## src/rtl/processor_pkg.sv

```systemverilog
// Shared types for the IF/ID boundary: instruction width, NOP encoding and the
// buffered entry record (instruction plus its PC+8).
package processor_pkg;

  localparam int INSTR_W = 22;
  localparam logic [INSTR_W-1:0] NOP_INSTR = '0;

  typedef struct packed {
    logic [INSTR_W-1:0] instr;
    logic [INSTR_W-1:0] pc_plus_8;
  } fd_entry_t;

endpackage

```

## src/rtl/fd_entry_ram.sv

```systemverilog
// DEPTH x fd_entry_t register storage for the fetch/decode buffer.
// One write port, combinational read port, asynchronous clear on active-low rst.
module fd_entry_ram
  import processor_pkg::*;
#(
  parameter int DEPTH = 2,
  localparam int AW = $clog2(DEPTH)
) (
  input  logic          clk,
  input  logic          rst,
  input  logic          we,
  input  logic [AW-1:0] waddr,
  input  fd_entry_t     wdata,
  input  logic [AW-1:0] raddr,
  output fd_entry_t     rdata
);

  fd_entry_t entries [DEPTH];

  // One register per entry keeps each slot's reset and write enable independent.
  generate
    for (genvar gi = 0; gi < DEPTH; gi++) begin : g_entry
      fd_entry_t entry_q;

      always_ff @(posedge clk or negedge rst) begin
        if (!rst) begin
          entry_q <= '0;
        end else if (we && (waddr == AW'(gi))) begin
          entry_q <= wdata;
        end
      end

      assign entries[gi] = entry_q;
    end
  endgenerate

  assign rdata = entries[raddr];

endmodule

```

## src/rtl/fetch_decode_buffer.sv

```systemverilog
// Elastic IF/ID FIFO between fetch and decode; flush squashes all held entries.
// Define FD_BUFFER_STATS_EN to add the stall_cycles / flush_count statistics outputs.
module fetch_decode_buffer
  import processor_pkg::*;
#(
  parameter int WIDTH = INSTR_W,
  parameter int DEPTH = 2,
  localparam int AW = $clog2(DEPTH),
  localparam int CW = $clog2(DEPTH) + 1
) (
  input  logic             clk,
  input  logic             rst,
  input  logic             flush,
  input  logic             f_valid,
  output logic             f_ready,
  input  logic [WIDTH-1:0] f_instr,
  input  logic [WIDTH-1:0] f_pc_plus_8,
  output logic             d_valid,
  input  logic             d_ready,
  output logic [WIDTH-1:0] d_instr,
  output logic [WIDTH-1:0] d_pc_plus_8,
  output logic [CW-1:0]    occupancy
`ifdef FD_BUFFER_STATS_EN
  ,
  output logic [15:0]      stall_cycles,
  output logic [7:0]       flush_count
`endif
);

  logic [CW-1:0] count_q, count_d;
  logic [AW-1:0] rd_ptr_q, rd_ptr_d;
  logic [AW-1:0] wr_ptr_q, wr_ptr_d;
  logic          push, pop;
  fd_entry_t     wr_entry, head_entry;

  // Handshakes depend on state only, so there is no combinational path fetch <-> decode.
  assign f_ready = (count_q != CW'(DEPTH));
  assign d_valid = (count_q != '0);
  assign push    = f_valid & f_ready;
  assign pop     = d_valid & d_ready;

  always_comb begin
    count_d  = count_q;
    rd_ptr_d = rd_ptr_q;
    wr_ptr_d = wr_ptr_q;
    if (flush) begin
      // A pop this cycle still reaches decode; a push this cycle is dropped.
      count_d  = '0;
      rd_ptr_d = '0;
      wr_ptr_d = '0;
    end else begin
      if (push) wr_ptr_d = wr_ptr_q + AW'(1);
      if (pop)  rd_ptr_d = rd_ptr_q + AW'(1);
      case ({push, pop})
        2'b10:   count_d = count_q + CW'(1);
        2'b01:   count_d = count_q - CW'(1);
        default: count_d = count_q;
      endcase
    end
  end

  always_ff @(posedge clk or negedge rst) begin
    if (!rst) begin
      count_q  <= '0;
      rd_ptr_q <= '0;
      wr_ptr_q <= '0;
    end else begin
      count_q  <= count_d;
      rd_ptr_q <= rd_ptr_d;
      wr_ptr_q <= wr_ptr_d;
    end
  end

  assign wr_entry.instr     = f_instr;
  assign wr_entry.pc_plus_8 = f_pc_plus_8;

  fd_entry_ram #(
    .DEPTH (DEPTH)
  ) u_ram (
    .clk   (clk),
    .rst   (rst),
    .we    (push & ~flush),
    .waddr (wr_ptr_q),
    .wdata (wr_entry),
    .raddr (rd_ptr_q),
    .rdata (head_entry)
  );

  assign d_instr     = d_valid ? head_entry.instr     : NOP_INSTR;
  assign d_pc_plus_8 = d_valid ? head_entry.pc_plus_8 : '0;
  assign occupancy   = count_q;

`ifdef FD_BUFFER_STATS_EN
  logic [15:0] stall_q, stall_d;
  logic [7:0]  flushes_q, flushes_d;

  // Both counters saturate rather than wrap.
  always_comb begin
    stall_d   = stall_q;
    flushes_d = flushes_q;
    if (f_valid && !f_ready && (stall_q != '1)) stall_d   = stall_q + 16'd1;
    if (flush && (flushes_q != '1))             flushes_d = flushes_q + 8'd1;
  end

  always_ff @(posedge clk or negedge rst) begin
    if (!rst) begin
      stall_q   <= '0;
      flushes_q <= '0;
    end else begin
      stall_q   <= stall_d;
      flushes_q <= flushes_d;
    end
  end

  assign stall_cycles = stall_q;
  assign flush_count  = flushes_q;
`endif

endmodule

```

## config.mk

```make
export PLATFORM = asap7
export DESIGN_NAME = fetch_decode_buffer
export DESIGN_NICKNAME = d
export VERILOG_FILES = /design/src/rtl/processor_pkg.sv /design/src/rtl/fd_entry_ram.sv /design/src/rtl/fetch_decode_buffer.sv
export SDC_FILE = /design/constraint.sdc
export NUM_CORES = 1
export LEC_CHECK = 0
export ABC_AREA = 1
export BUFFER_PORTS_ARGS = -buffer_cell BUFx3_ASAP7_75t_R
export CORE_MARGIN = 1.2
export CORE_UTILIZATION = 61
export CORNER = WC
export DETAILED_ROUTE_END_ITERATION = 7
export PLACE_DENSITY = 0.93
export REMOVE_ABC_BUFFERS = 1
export SLEW_MARGIN = 5
export SYNTH_ARGS = -nofsm -noshare
export SYNTH_HDL_FRONTEND = slang
export SYNTH_SLANG_ARGS = --single-unit
```

## constraint.sdc

```tcl
# times in ps, capacitances in fF
create_clock -name clk -period 555 [get_ports clk]
set_input_delay 83.25 -clock clk [delete_from_list [all_inputs] [get_ports clk]]
set_output_delay 83.25 -clock clk [all_outputs]
set_load 2 [all_outputs]
```

# After elaboration in Yosys (flattened, before gate mapping)
# Cells that the tools add are included.
dict set report totals {
  ff_bits 92
  inputBits 49
  output_inout_bits 48
  wordCells 38
}
dict set report op_classes {
  addsub 4
  n_lt_le_gt_ge 1
  eq_ne 3
  muxes 11
  n_bitwise 6
  n_reduce_logical 6
}
# operator n
set ops {}
lappend ops {{2-to-1 mux 44 bit} 3}
lappend ops {{2-to-1 mux 22 bit} 2}
lappend ops {{nonzero test 2 bit} 3}
lappend ops {{2-to-1 mux 1 bit} 4}
lappend ops {{case mux 2 bit (2 select lines)} 1}
lappend ops {{bitwise AND 1 bit} 3}
lappend ops {{nonzero test 3 bit} 1}
lappend ops {{adder 1 bit, second input constant} 2}
lappend ops {{adder 2 x 1 -> 2 bit, second input constant} 1}
lappend ops {{== test 2 x 1 -> 1 bit, second input constant} 1}
lappend ops {{== test 2 bit, second input constant} 1}
lappend ops {{greater-or-equal comparator 2 bit, second input constant} 1}
lappend ops {{logical AND 1 bit} 2}
lappend ops {{2-to-1 mux 2 bit} 1}
lappend ops {{inequality test 2 bit, second input constant} 1}
lappend ops {{inverter 1 bit} 2}
lappend ops {{inverter 1 -> 2 bit} 1}
lappend ops {{subtractor 2 x 1 -> 2 bit, second input constant} 1}

# Longest topological paths before layout
# Gate-level depths: netlist of the first run.
dict set report depth {
  depth_word 5
  ltp_mapped 7
  depth_no_buf 5
}

# By module
# From an unflattened synthesis of the first run, not the netlist that was laid out.
dict set report unflattened {
  hier_cells 665
  hier_area_um2 95.178
}
# module instances cells_each area_per_inst_um2 seq_area_each_um2
set modules_own_cells {}
lappend modules_own_cells {fd_entry_ram 1 579 86.153 33.359}
lappend modules_own_cells {fetch_decode_buffer 1 86 9.025 1.516}

# Worst setup path before layout of the first run
# OpenSTA, ideal clock, no wires.
dict set report synth_timing {
  kind {reg2out}
  start {register rd_ptr_q}
  end {output d_instr[0]}
  arrival_ps 301.6
  required_ps 471.8
  setup_slack_ps 170.1
  stages_incl_launch_ff 6
  n_path_buf 2
  cell_sequence {DFFASRHQNx1 BUFx2 INVx1 BUFx2 AO21x1 AOI21x1}
}
dict set report synth_via {
  elab_chain_cells 5
}
# element line_no
set synth_rtl {}
lappend synth_rtl {{start: declaration} fetch_decode_buffer.sv:31} ;# logic [AW-1:0] rd_ptr_q, rd_ptr_d;
lappend synth_rtl {{start signal: assignment} fetch_decode_buffer.sv:69} ;# rd_ptr_q <= rd_ptr_d;
lappend synth_rtl {{inverter 1 -> 2 bit (not written as such)} fd_entry_ram.sv:37} ;# assign rdata = entries[raddr];
lappend synth_rtl {{2-to-1 mux 44 bit (not written as such) (3 in series)} fd_entry_ram.sv:37}
lappend synth_rtl {{2-to-1 mux 22 bit} fetch_decode_buffer.sv:89} ;# assign d_instr = d_valid ? head_entry.instr : NOP_INSTR;
lappend synth_rtl {{end: declaration} fetch_decode_buffer.sv:20} ;# output logic [WIDTH-1:0] d_instr,
# Every way passes these cells. The select of a mux whose other input is x is not followed.

# Final worst setup path of the first run
dict set report layout_timing {
  start {register count_q[1] (netlist: occupancy[1])}
  end {output d_instr[9]}
}
dict set report layout_via {
  elab_chain_cells 2
}
# element line_no
set layout_rtl {}
lappend layout_rtl {{start: declaration} fetch_decode_buffer.sv:30} ;# logic [CW-1:0] count_q, count_d;
lappend layout_rtl {{start signal: assignment} fetch_decode_buffer.sv:68} ;# count_q <= count_d;
lappend layout_rtl {{nonzero test 2 bit} fetch_decode_buffer.sv:38} ;# assign d_valid = (count_q != '0);
lappend layout_rtl {{2-to-1 mux 22 bit} fetch_decode_buffer.sv:89}
# Every way passes these cells.

==> results of run 1 <==
-- power groups by stage --
| stage | clock network, uW | logic [uW] | registers (uW) |
|---|---|---|---|
| final | 88.3 | 294 | 288 |
| after global routing | 93.4 | 309 | 291 |
| after CTS | 88.8 | 291 | 288 |
| after detailed placement | 0 | 289 | 292 |
| after global placement | 0 | 285 | 289 |
| after floorplan | 0 | 209 | 291 |
-- cell families after synthesis --
| kind of cell | share of synthesized area, % |
|---|---|
| AOI/OAI and AO/OA | 27.1 |
| xor gates and xnor gates | 0.489 |
| buffers and inverters | 5.60 |
| DFF | 53.1 |
| other | 0.0666 |
| and+or+nand+nor | 13.6 |
-- cell usage after synthesis --
library cell | number | area, um2
AO21x2 | 10 | 1.02
AO21x1 | 125 | 10.9
OR2x2 | 1 | 0.0875
AND2x2 | 1 | 0.0875
TIEHIx1 | 1 | 0.0437
BUFx12f | 2 | 0.525
NOR2x2 | 2 | 0.292
INVx4 | 1 | 0.0875
OAI21x1 | 3 | 0.350
AOI21x1 | 47 | 5.48
NAND2x1 | 4 | 0.350
NOR2x1 | 91 | 7.96
DFFASRHQNx1 | 92 | 34.9
BUFx2 | 19 | 1.39
INVx1 | 7 | 0.306
BUFx4f | 3 | 0.350
BUFx6f | 4 | 0.583
AND3x1 | 2 | 0.175
BUFx3 | 5 | 0.437
XOR2x2 | 2 | 0.321
-- worst paths after layout --
check                                  startpoint           endpoint  slack, ps  cells past startpoint
worst min-delay path                          rst  u_ram.entries[81]         15                      1
max in group asynchronous                     rst  u_ram.entries[58]        378                      2
min in group clk                            flush       occupancy[0]         20                      4
worst min register to register  u_ram.entries[18]  u_ram.entries[18]        110                      2
worst max register to register       occupancy[0]  u_ram.entries[38]         84                      6
worst max-delay path                 occupancy[1]         d_instr[9]         20                      4
-- registers in the layout (all words and copies together) (netlist names) --
signal,cells
u_ram.entries,88
wr_ptr_q,1
rd_ptr_q,1
occupancy,2
-- layer usage --
metal | vias up | part of all wire [%] | global-route usage [%]
M3 | 416 | 50 | 19.6
M6 | 0 | 0 | 0
M2 | 2544 | 31 | 21.4
M1 | 1758 | - | -
M7 | - | 0 | 0
M4 | 58 | 14 | 3.36
M5 | 0 | 4.3 | 3.26
-- final cells by class --
type | count | area [um2]
multi-input combinational | 288 | 27.1
clock buffer | 14 | 1.59
clock inverter | 2 | 0.146
sequential | 92 | 34.9
fill | 455 | 20.1
timing repair buffer | 149 | 12.6
inverter | 8 | 0.423
tap | 74 | 2.16
tie | 92 | 4.02
-- per-stage QoR --
| stage | cells | power (uW) |
|---|---|---|
| after detailed placement | 657 | 581 |
| final | 719 | 671 |
| after floorplan | 480 | 500 |
| after global routing | 719 | 694 |
| after global placement | 657 | 574 |
| after CTS | 695 | 667 |
-- repair_timing --
| action | in CTS | in global routing |
|---|---|---|
| hold buffers | 22 | 22 |
| setup buffers | 0 | 2 |
| cloned | 0 | 0 |
| hold endpoints to repair | 32 | 42 |
| endpoints found under the setup margin | 45 | 44 |
| gates resized for setup | 1 | 1 |
==> reports/metrics.yaml, run 1 <==
status: "complete, no violations"
die-area_um2: 163
cp.required_ps: 472
synth_cell_types: 20
worst-path-buf-inv: 1
finalSetupTns_ps: 0
clk_pin_slew_ps: 66
syn-cell-area_um2: 65.7
endpoint_kind: "output port"
finish.utilization_pct: 80.4
p_clk_share_pct: 13.2
dp_slack_ps: 64.1
hold_violations: 0
coreArea_um2: 103
m4_length_um: 186
cp-start-kind: "register"
leakage_uw: 0.784
dpl.hpwl_um: 858
clk_latency_ps: 98
slowest_stage: "DFFASRHQNx1"
syn_area_per_cell_um2: 0.156
finalMaxSlewViolations: 0
grt_max_degree: 67
die_y_um: 12.8
diodes: 0
crit_chain: "AND2x4 > AO21x1 > AOI21x1 > BUFx3"
area_growth_pct: 26.2
gp_congestion: 0.533
critPathTopFamily: "flip-flops"
place_area_um2: 77.7
viasPerCell: 6.64
clk_path_buf_depth: 2
ir_worst_vdd_mv: 3.39
wl_m2_um: 411
routed-wl-m3_um: 667
cts_buffers: 9
tightest_slew_ps: 215
critical_path_class: "register to output port"
postSynthCellCount: 422
wire_per_inst_um: 1.84
p_sw_uw: 238
io_pins: 97
path_max_fanout: 45
min_period_ps: 535
clock-sinks: 92
postRouteAntennaNets: 0
drive_gt1_share_pct: 28.4
hold_path.class: "input port to async pin"
grt_pass1_wl_mm: 2.11
setup_viol: 0
track_usage_pct: 9.68
max_cap_violations: 0
p_comb_share_pct: 43.9
drc: 0
grt.overflow.total: 0
finalInstanceArea_um2: 82.9
root_buffer: "BUFx2"
p_sw_share_pct: 35.5
layout_commonest_cell: "AO21x1"
max_freq_mhz: 1870
drtIter0Drc: 183
skew_ps: 8.87
nets: 689
timing.hold.ws_ps: 14.8
numPortBuffers: 96
tritoncts: "done"
finalWorstSetupSlack_ps: 20.2
mostFrequentLayoutCells: "AO21x1 (125), BUFx3 (95), DFFASRHQNx1 (92), TIEHIx1 (92), NOR2x1 (91)"
seqPwrFrac_pct: 42.9
p_int_uw: 432
htreeDepth: 3
ys_ff_latch: 92
slew_headroom_pct: 32.9
yosysSeqAreaShare_pct: 53.1
wl_mm: 1.32
fp.dieW_um: 12.8
power_density_nw_per_um2: 8090
initial_core_util_pct: 63.7
firstDrtPassIters: 5
max_stage_delay_ps: 137
grt_pass1_vias: 4518
fin_crit_sh_pct: 96.4
yosys_warnings: 1
rows: 37
via_count: 4776
worstPathArrival_ps: 452
Note: power is estimated with default switching activity, not from simulation.
==> run 2, diff against run 1 <==
Settings changed: REMOVE_ABC_BUFFERS 1 to unset.
==> run 2 against run 1 <==
Net effect: sequential power about the same; flip-flop and latch count unchanged; non-clock buffer count rose by 2; fmax rose by 1.9%; clock power shrank 17%; register-to-register slack got worse by 2 ps; clock skew grew 0.46 ps; cell area fell by 0.51%; critical path depth is the same; wire length up 1.1%; via count decreased by 0.96%; largest power group unchanged.
==> reports/metrics.yaml, run 2 (synthesis results as in run 1) <==
dp_slack_ps: 82.5
crit_start: "rd_ptr_q"
firstDrtPassIters: 4
ir_worst_vdd_mv: 3.41
slew_headroom_pct: 40.4
max_cap_violations: 0
htreeDepth: 3
finish.utilization_pct: 80.0
crit_chain: "INVx3 > AO21x1 > AOI21x1 > BUFx3"
rsz0062_at_grt: "no"
grt_busiest_layer: "M2"
reg2reg_depth: 7
p_sw_uw: 245
viasPerCell: 6.56
finalInstanceArea_um2: 82.5
grt_pass1_wl_mm: 2.23
slowest_stage: "DFFASRHQNx1"
path_max_fanout: 46
drc: 0
nFillCells: 494
rows: 37
m4_length_um: 151
setup_viol: 0
tritoncts: "done"
finalMaxSlewViolations: 0
power_density_nw_per_um2: 7950
grt_pass1_vias: 4593
grt_max_degree: 59
root_buffer: "BUFx2"
clock-sinks: 92
seqPwrFrac_pct: 43.7
initial_core_util_pct: 63.7
min_period_ps: 525
critical_path_class: "register to output port"
endpoint_kind: "output port"
p_int_uw: 410
clk_pin_slew_ps: 68
numPortBuffers: 96
dpl.hpwl_um: 881
grt_util_m3_pct: 21.1
p_comb_share_pct: 45.2
max_stage_delay_ps: 120
layout_commonest_cell: "AO21x1"
diodes: 0
area_growth_pct: 25.6
postRouteAntennaNets: 0
finalWorstSetupSlack_ps: 30.1
drtIter0Drc: 122
place_area_um2: 77.7
wire_per_inst_um: 1.85
setup.worst_path.end: "d_instr[12]"
hold_violations: 0
drive_gt1_share_pct: 28.6
routed-wl-m3_um: 697
clk_path_buf_depth: 2
use_m2_pct: 23.0
grt.overflow.total: 0
hold_path.class: "input port to register"
wl_m2_um: 429
finalSetupTns_ps: 0
worstPathArrival_ps: 442
p_clk_share_pct: 11.2
rr_startpoint: "occupancy[0]"
largest_reg_flops: 88
via_count: 4730
r2r_setup_slack_ps: 82
cp.required_ps: 472
cts_buffers: 9
track_usage_pct: 10.3
r2r-end: "u_ram.entries[0]"
cp-start-kind: "register"
die_y_um: 12.8
p_sw_share_pct: 37.3
leakage_uw: 0.772
fin_crit_sh_pct: 94.6
coreArea_um2: 103
max_freq_mhz: 1910
mostFrequentLayoutCells: "AO21x1 (125), BUFx3 (98), DFFASRHQNx1 (92), TIEHIx1 (92), NOR2x1 (91)"
nets: 691
grt_use_m4_pct: 2.97
die-area_um2: 163
io_pins: 97
tightest_slew_ps: 191
clk_latency_ps: 103
wl_mm: 1.34
fp.dieW_um: 12.8
design_power_total_uw: 656
status: "complete, no violations"
gp_congestion: 0.557
skew_ps: 9.33
## run 2: changes by cell type in the layout (fill, tap and decap cells not counted), moves of 2 or more
cell,delta
INVx4,+5
BUFx3,+3
BUFx6f,-2
BUFx10,-2
BUFx8,-3
## run 2: per-stage QoR
step | instances | hold slack (ps)
5_1_grt | 721 | 5.27
3_5_place_dp | 658 | 110
3_3_place_gp | 658 | 111
6_report | 721 | 12.3
4_1_cts | 720 | 1.83
2_1_floorplan | 513 | 55.0
## run 2: power groups by stage
stage / Clock (uW) / Combinational (uW) / Sequential (uW)
global route: 78.5 / 311 / 290
finish: 73.4 / 296 / 286
global placement: 0 / 284 / 289
detailed placement: 0 / 289 / 291
CTS: 73.4 / 297 / 286
floorplan: 0 / 225 / 283
## run 2: what timing repair did
action,in CTS,in global routing
endpoints found under the setup margin,44,16
setup buffers,2,0
hold buffers,44,1
hold endpoints to repair,86,8
resized for setup,1,1
## run 2: final cells by class
class	instances	area, um2	area share (%)
repair buffers	151	12.6	15.3
clock buffers	9	0.656	0.796
multi-input cells	288	27.1	32.8
well taps	74	2.16	2.62
flip-flops and latches	92	34.9	42.3
tie cells	92	4.02	4.88
clock inverters	7	0.627	0.760
inverters	8	0.423	0.513
## run 2: per-layer routing
metal / part of all wire, % / vias to the layer above
M7: 0 / -
M6: 0 / 0
M5: 4.3 / 0
M4: 11 / 67
M3: 52 / 385
M2: 32 / 2516
M1: - / 1762
## run 2: critical path, delay by kind of cell, from the launching register on
kind | cells | cell delay [ps]
buf+inv | 2 | 136
flops | 1 | 120
compound gates | 2 | 77
## run 2: how the worst min path moves through the flow
stage                           start                 to  cells after the start
finish                          flush       occupancy[1]                      4
global route                    flush       occupancy[1]                      4
CTS                               rst  u_ram.entries[61]                      1
detailed placement  u_ram.entries[12]  u_ram.entries[12]                      2
global placement     u_ram.entries[7]   u_ram.entries[7]                      2
floorplan                         rst       occupancy[0]                      0
==> run 3, diff against run 2 <==
Settings changed: ABC_AREA 1 to unset, CORE_UTILIZATION 61 to 62, PLACE_DENSITY 0.93 to 0.94.
==> run 3 against run 2 <==
Net effect: flip-flop and latch count unchanged; highest routed layer unchanged; critical endpoint is now d_instr[21]; sequential share of layout area fell by 0.44 points; clock power up 6.7%; via count is 8.6% higher.
==> reports/metrics.yaml, run 3 <==
status: "complete, no violations"
via_count: 5136
wl_mm: 1.42
die-area_um2: 178
die_y_um: 13.3
postSynthCellCount: 515
viasPerCell: 7.16
clk_path_buf_depth: 2
cp.required_ps: 472
slew_headroom_pct: 28.3
coreArea_um2: 114
min_period_ps: 530
dpl.hpwl_um: 942
max_freq_mhz: 1890
hold_path.class: "input port to register"
htreeDepth: 3
nets: 686
fin_crit_sh_pct: 95.4
async_flop_share_pct: 100
yosysMostFrequentCell: "DFFASRHQNx1"
grt_pass1_wl_mm: 2.30
initial_core_util_pct: 64.8
skew_ps: 6.02
ir_worst_vdd_mv: 2.68
hold_violations: 0
yosys_warnings: 1
layout_commonest_cell: "BUFx3"
fp.dieW_um: 13.3
leakage_uw: 0.835
firstDrtPassIters: 4
finalMaxSlewViolations: 0
endpoint_kind: "output port"
synth_top_flop_cell: "DFFASRHQNx1"
rows: 39
dp_slack_ps: 103
yosysSeqAreaShare_pct: 47.1
grt_pass1_vias: 4764
max_cap_violations: 0
io_pins: 97
gp_congestion: 0.548
drtIter0Drc: 119
path_max_fanout: 50
wire_per_inst_um: 1.98
track_usage_pct: 9.77
diodes: 0
critical_path_class: "register to output port"
ys_ff_latch: 92
numPortBuffers: 96
area_growth_pct: 12.5
drive_gt1_share_pct: 40.4
power_density_nw_per_um2: 5240
tritoncts: "done"
yosys-top-cells-count: "DFFASRHQNx1 (92), AO21x2 (80), BUFx2 (70)"
finalWorstSetupSlack_ps: 25.3
synth_top_area_share_pct: 47.1
postRouteAntennaNets: 0
nFillCells: 565
clk_pin_slew_ps: 38
rsz0062_at_grt: "no"
clock-sinks: 92
setup_viol: 0
root_buffer: "BUFx4"
worstPathArrival_ps: 446
tightest_slew_ps: 229
largest_reg_flops: 88
cp-start-kind: "register"
grt_max_degree: 63
syn_area_per_cell_um2: 0.144
synth_largest_area_cell: "DFFASRHQNx1"
drc: 0
ys_top_cells_by_area: "DFFASRHQNx1 (47%), AO21x2 (11%), AOI21x1 (7.2%)"
clk_latency_ps: 92
cts_buffers: 9
mostFrequentLayoutCells: "BUFx3 (100), DFFASRHQNx1 (92), TIEHIx1 (92)"
finalSetupTns_ps: 0
grt.overflow.total: 0
syn-cell-area_um2: 74.1
synth_cell_types: 22
-- run 3: path summary, 6_finish.rpt --
kind,depth (start not counted),start,slack [ps],endpoint
max,4,rd_ptr_q,25,d_instr[21]
max reg2reg,6,occupancy[0],74,u_ram.entries[39]
min reg2reg,2,u_ram.entries[23],105,u_ram.entries[23]
min,2,f_instr[0],17,u_ram.entries[66]
min in group asynchronous,2,rst,26,occupancy[1]
max in group asynchronous,3,rst,347,u_ram.entries[81]
-- run 3: cell families (layout without fill, tap and decap cells) --
kind of cell              after synthesis  count (layout)  synth area share (%)
other                                   1              92                0.0591
and+or+nand+nor                        99              99                  11.9
xor gates and xnor gates                1               1                 0.217
buffers and inverters                 137             170                  13.6
DFF                                    92              92                  47.1
AOI/OAI and AO/OA                     185             185                  27.2
-- run 3: layer usage --
layer	track usage, %	vias up	routed length, um
M5	3.03	0	58
M6	0	0	0
M7	0	-	0
M3	19.9	453	735
M1	-	1838	-
M4	3.13	65	193
M2	21.9	2780	435
-- run 3: cell type report --
cell class                 instances  area [um2]  share of cell area [%]
clock inverter                     2       0.146                   0.175
multi-input combinational        285        29.1                    34.9
tap                               78        2.27                    2.73
sequential                        92        34.9                    41.9
tie                               92        4.02                    4.83
clock buffer                      11        1.20                    1.43
inverter                          49        2.20                    2.64
timing repair buffer             108        9.55                    11.5
-- run 3: power breakdown --
part / internal, uW / leakage [uW] / switching [uW] / total [uW]
clock network: 31.4 / 0.0222 / 46.9 / 78.3
registers: 184 / 0.210 / 21.6 / 206
logic: 79.2 / 0.603 / 72.4 / 152
-- run 3: per-stage QoR --
stage	power (uW)	utilization (%)	hold slack (ps)	instance area, um2	std cells
floorplan	338	-	55.0	78.0	606
global placement	357	71.5	102	81.8	701
detailed placement	361	71.5	104	81.8	701
CTS	436	72.7	3.62	83.1	714
global route	451	72.9	11.0	83.3	717
finish	437	72.9	17.1	83.3	717
-- run 3: worst max-delay path, stage by stage, from the launching register on --
cell	delay, ps
DFFASRHQNx1	94
BUFx3	112
NAND2x1	27
OA211x2	67
BUFx3	34
-- run 3: repair_timing --
action                                  in CTS  in global routing
hold buffers                                 0                  1
endpoints found under the setup margin       0                 44
endpoints found under the hold margin        0                  3
setup buffers                                0                  2
resized for setup                            0                  1
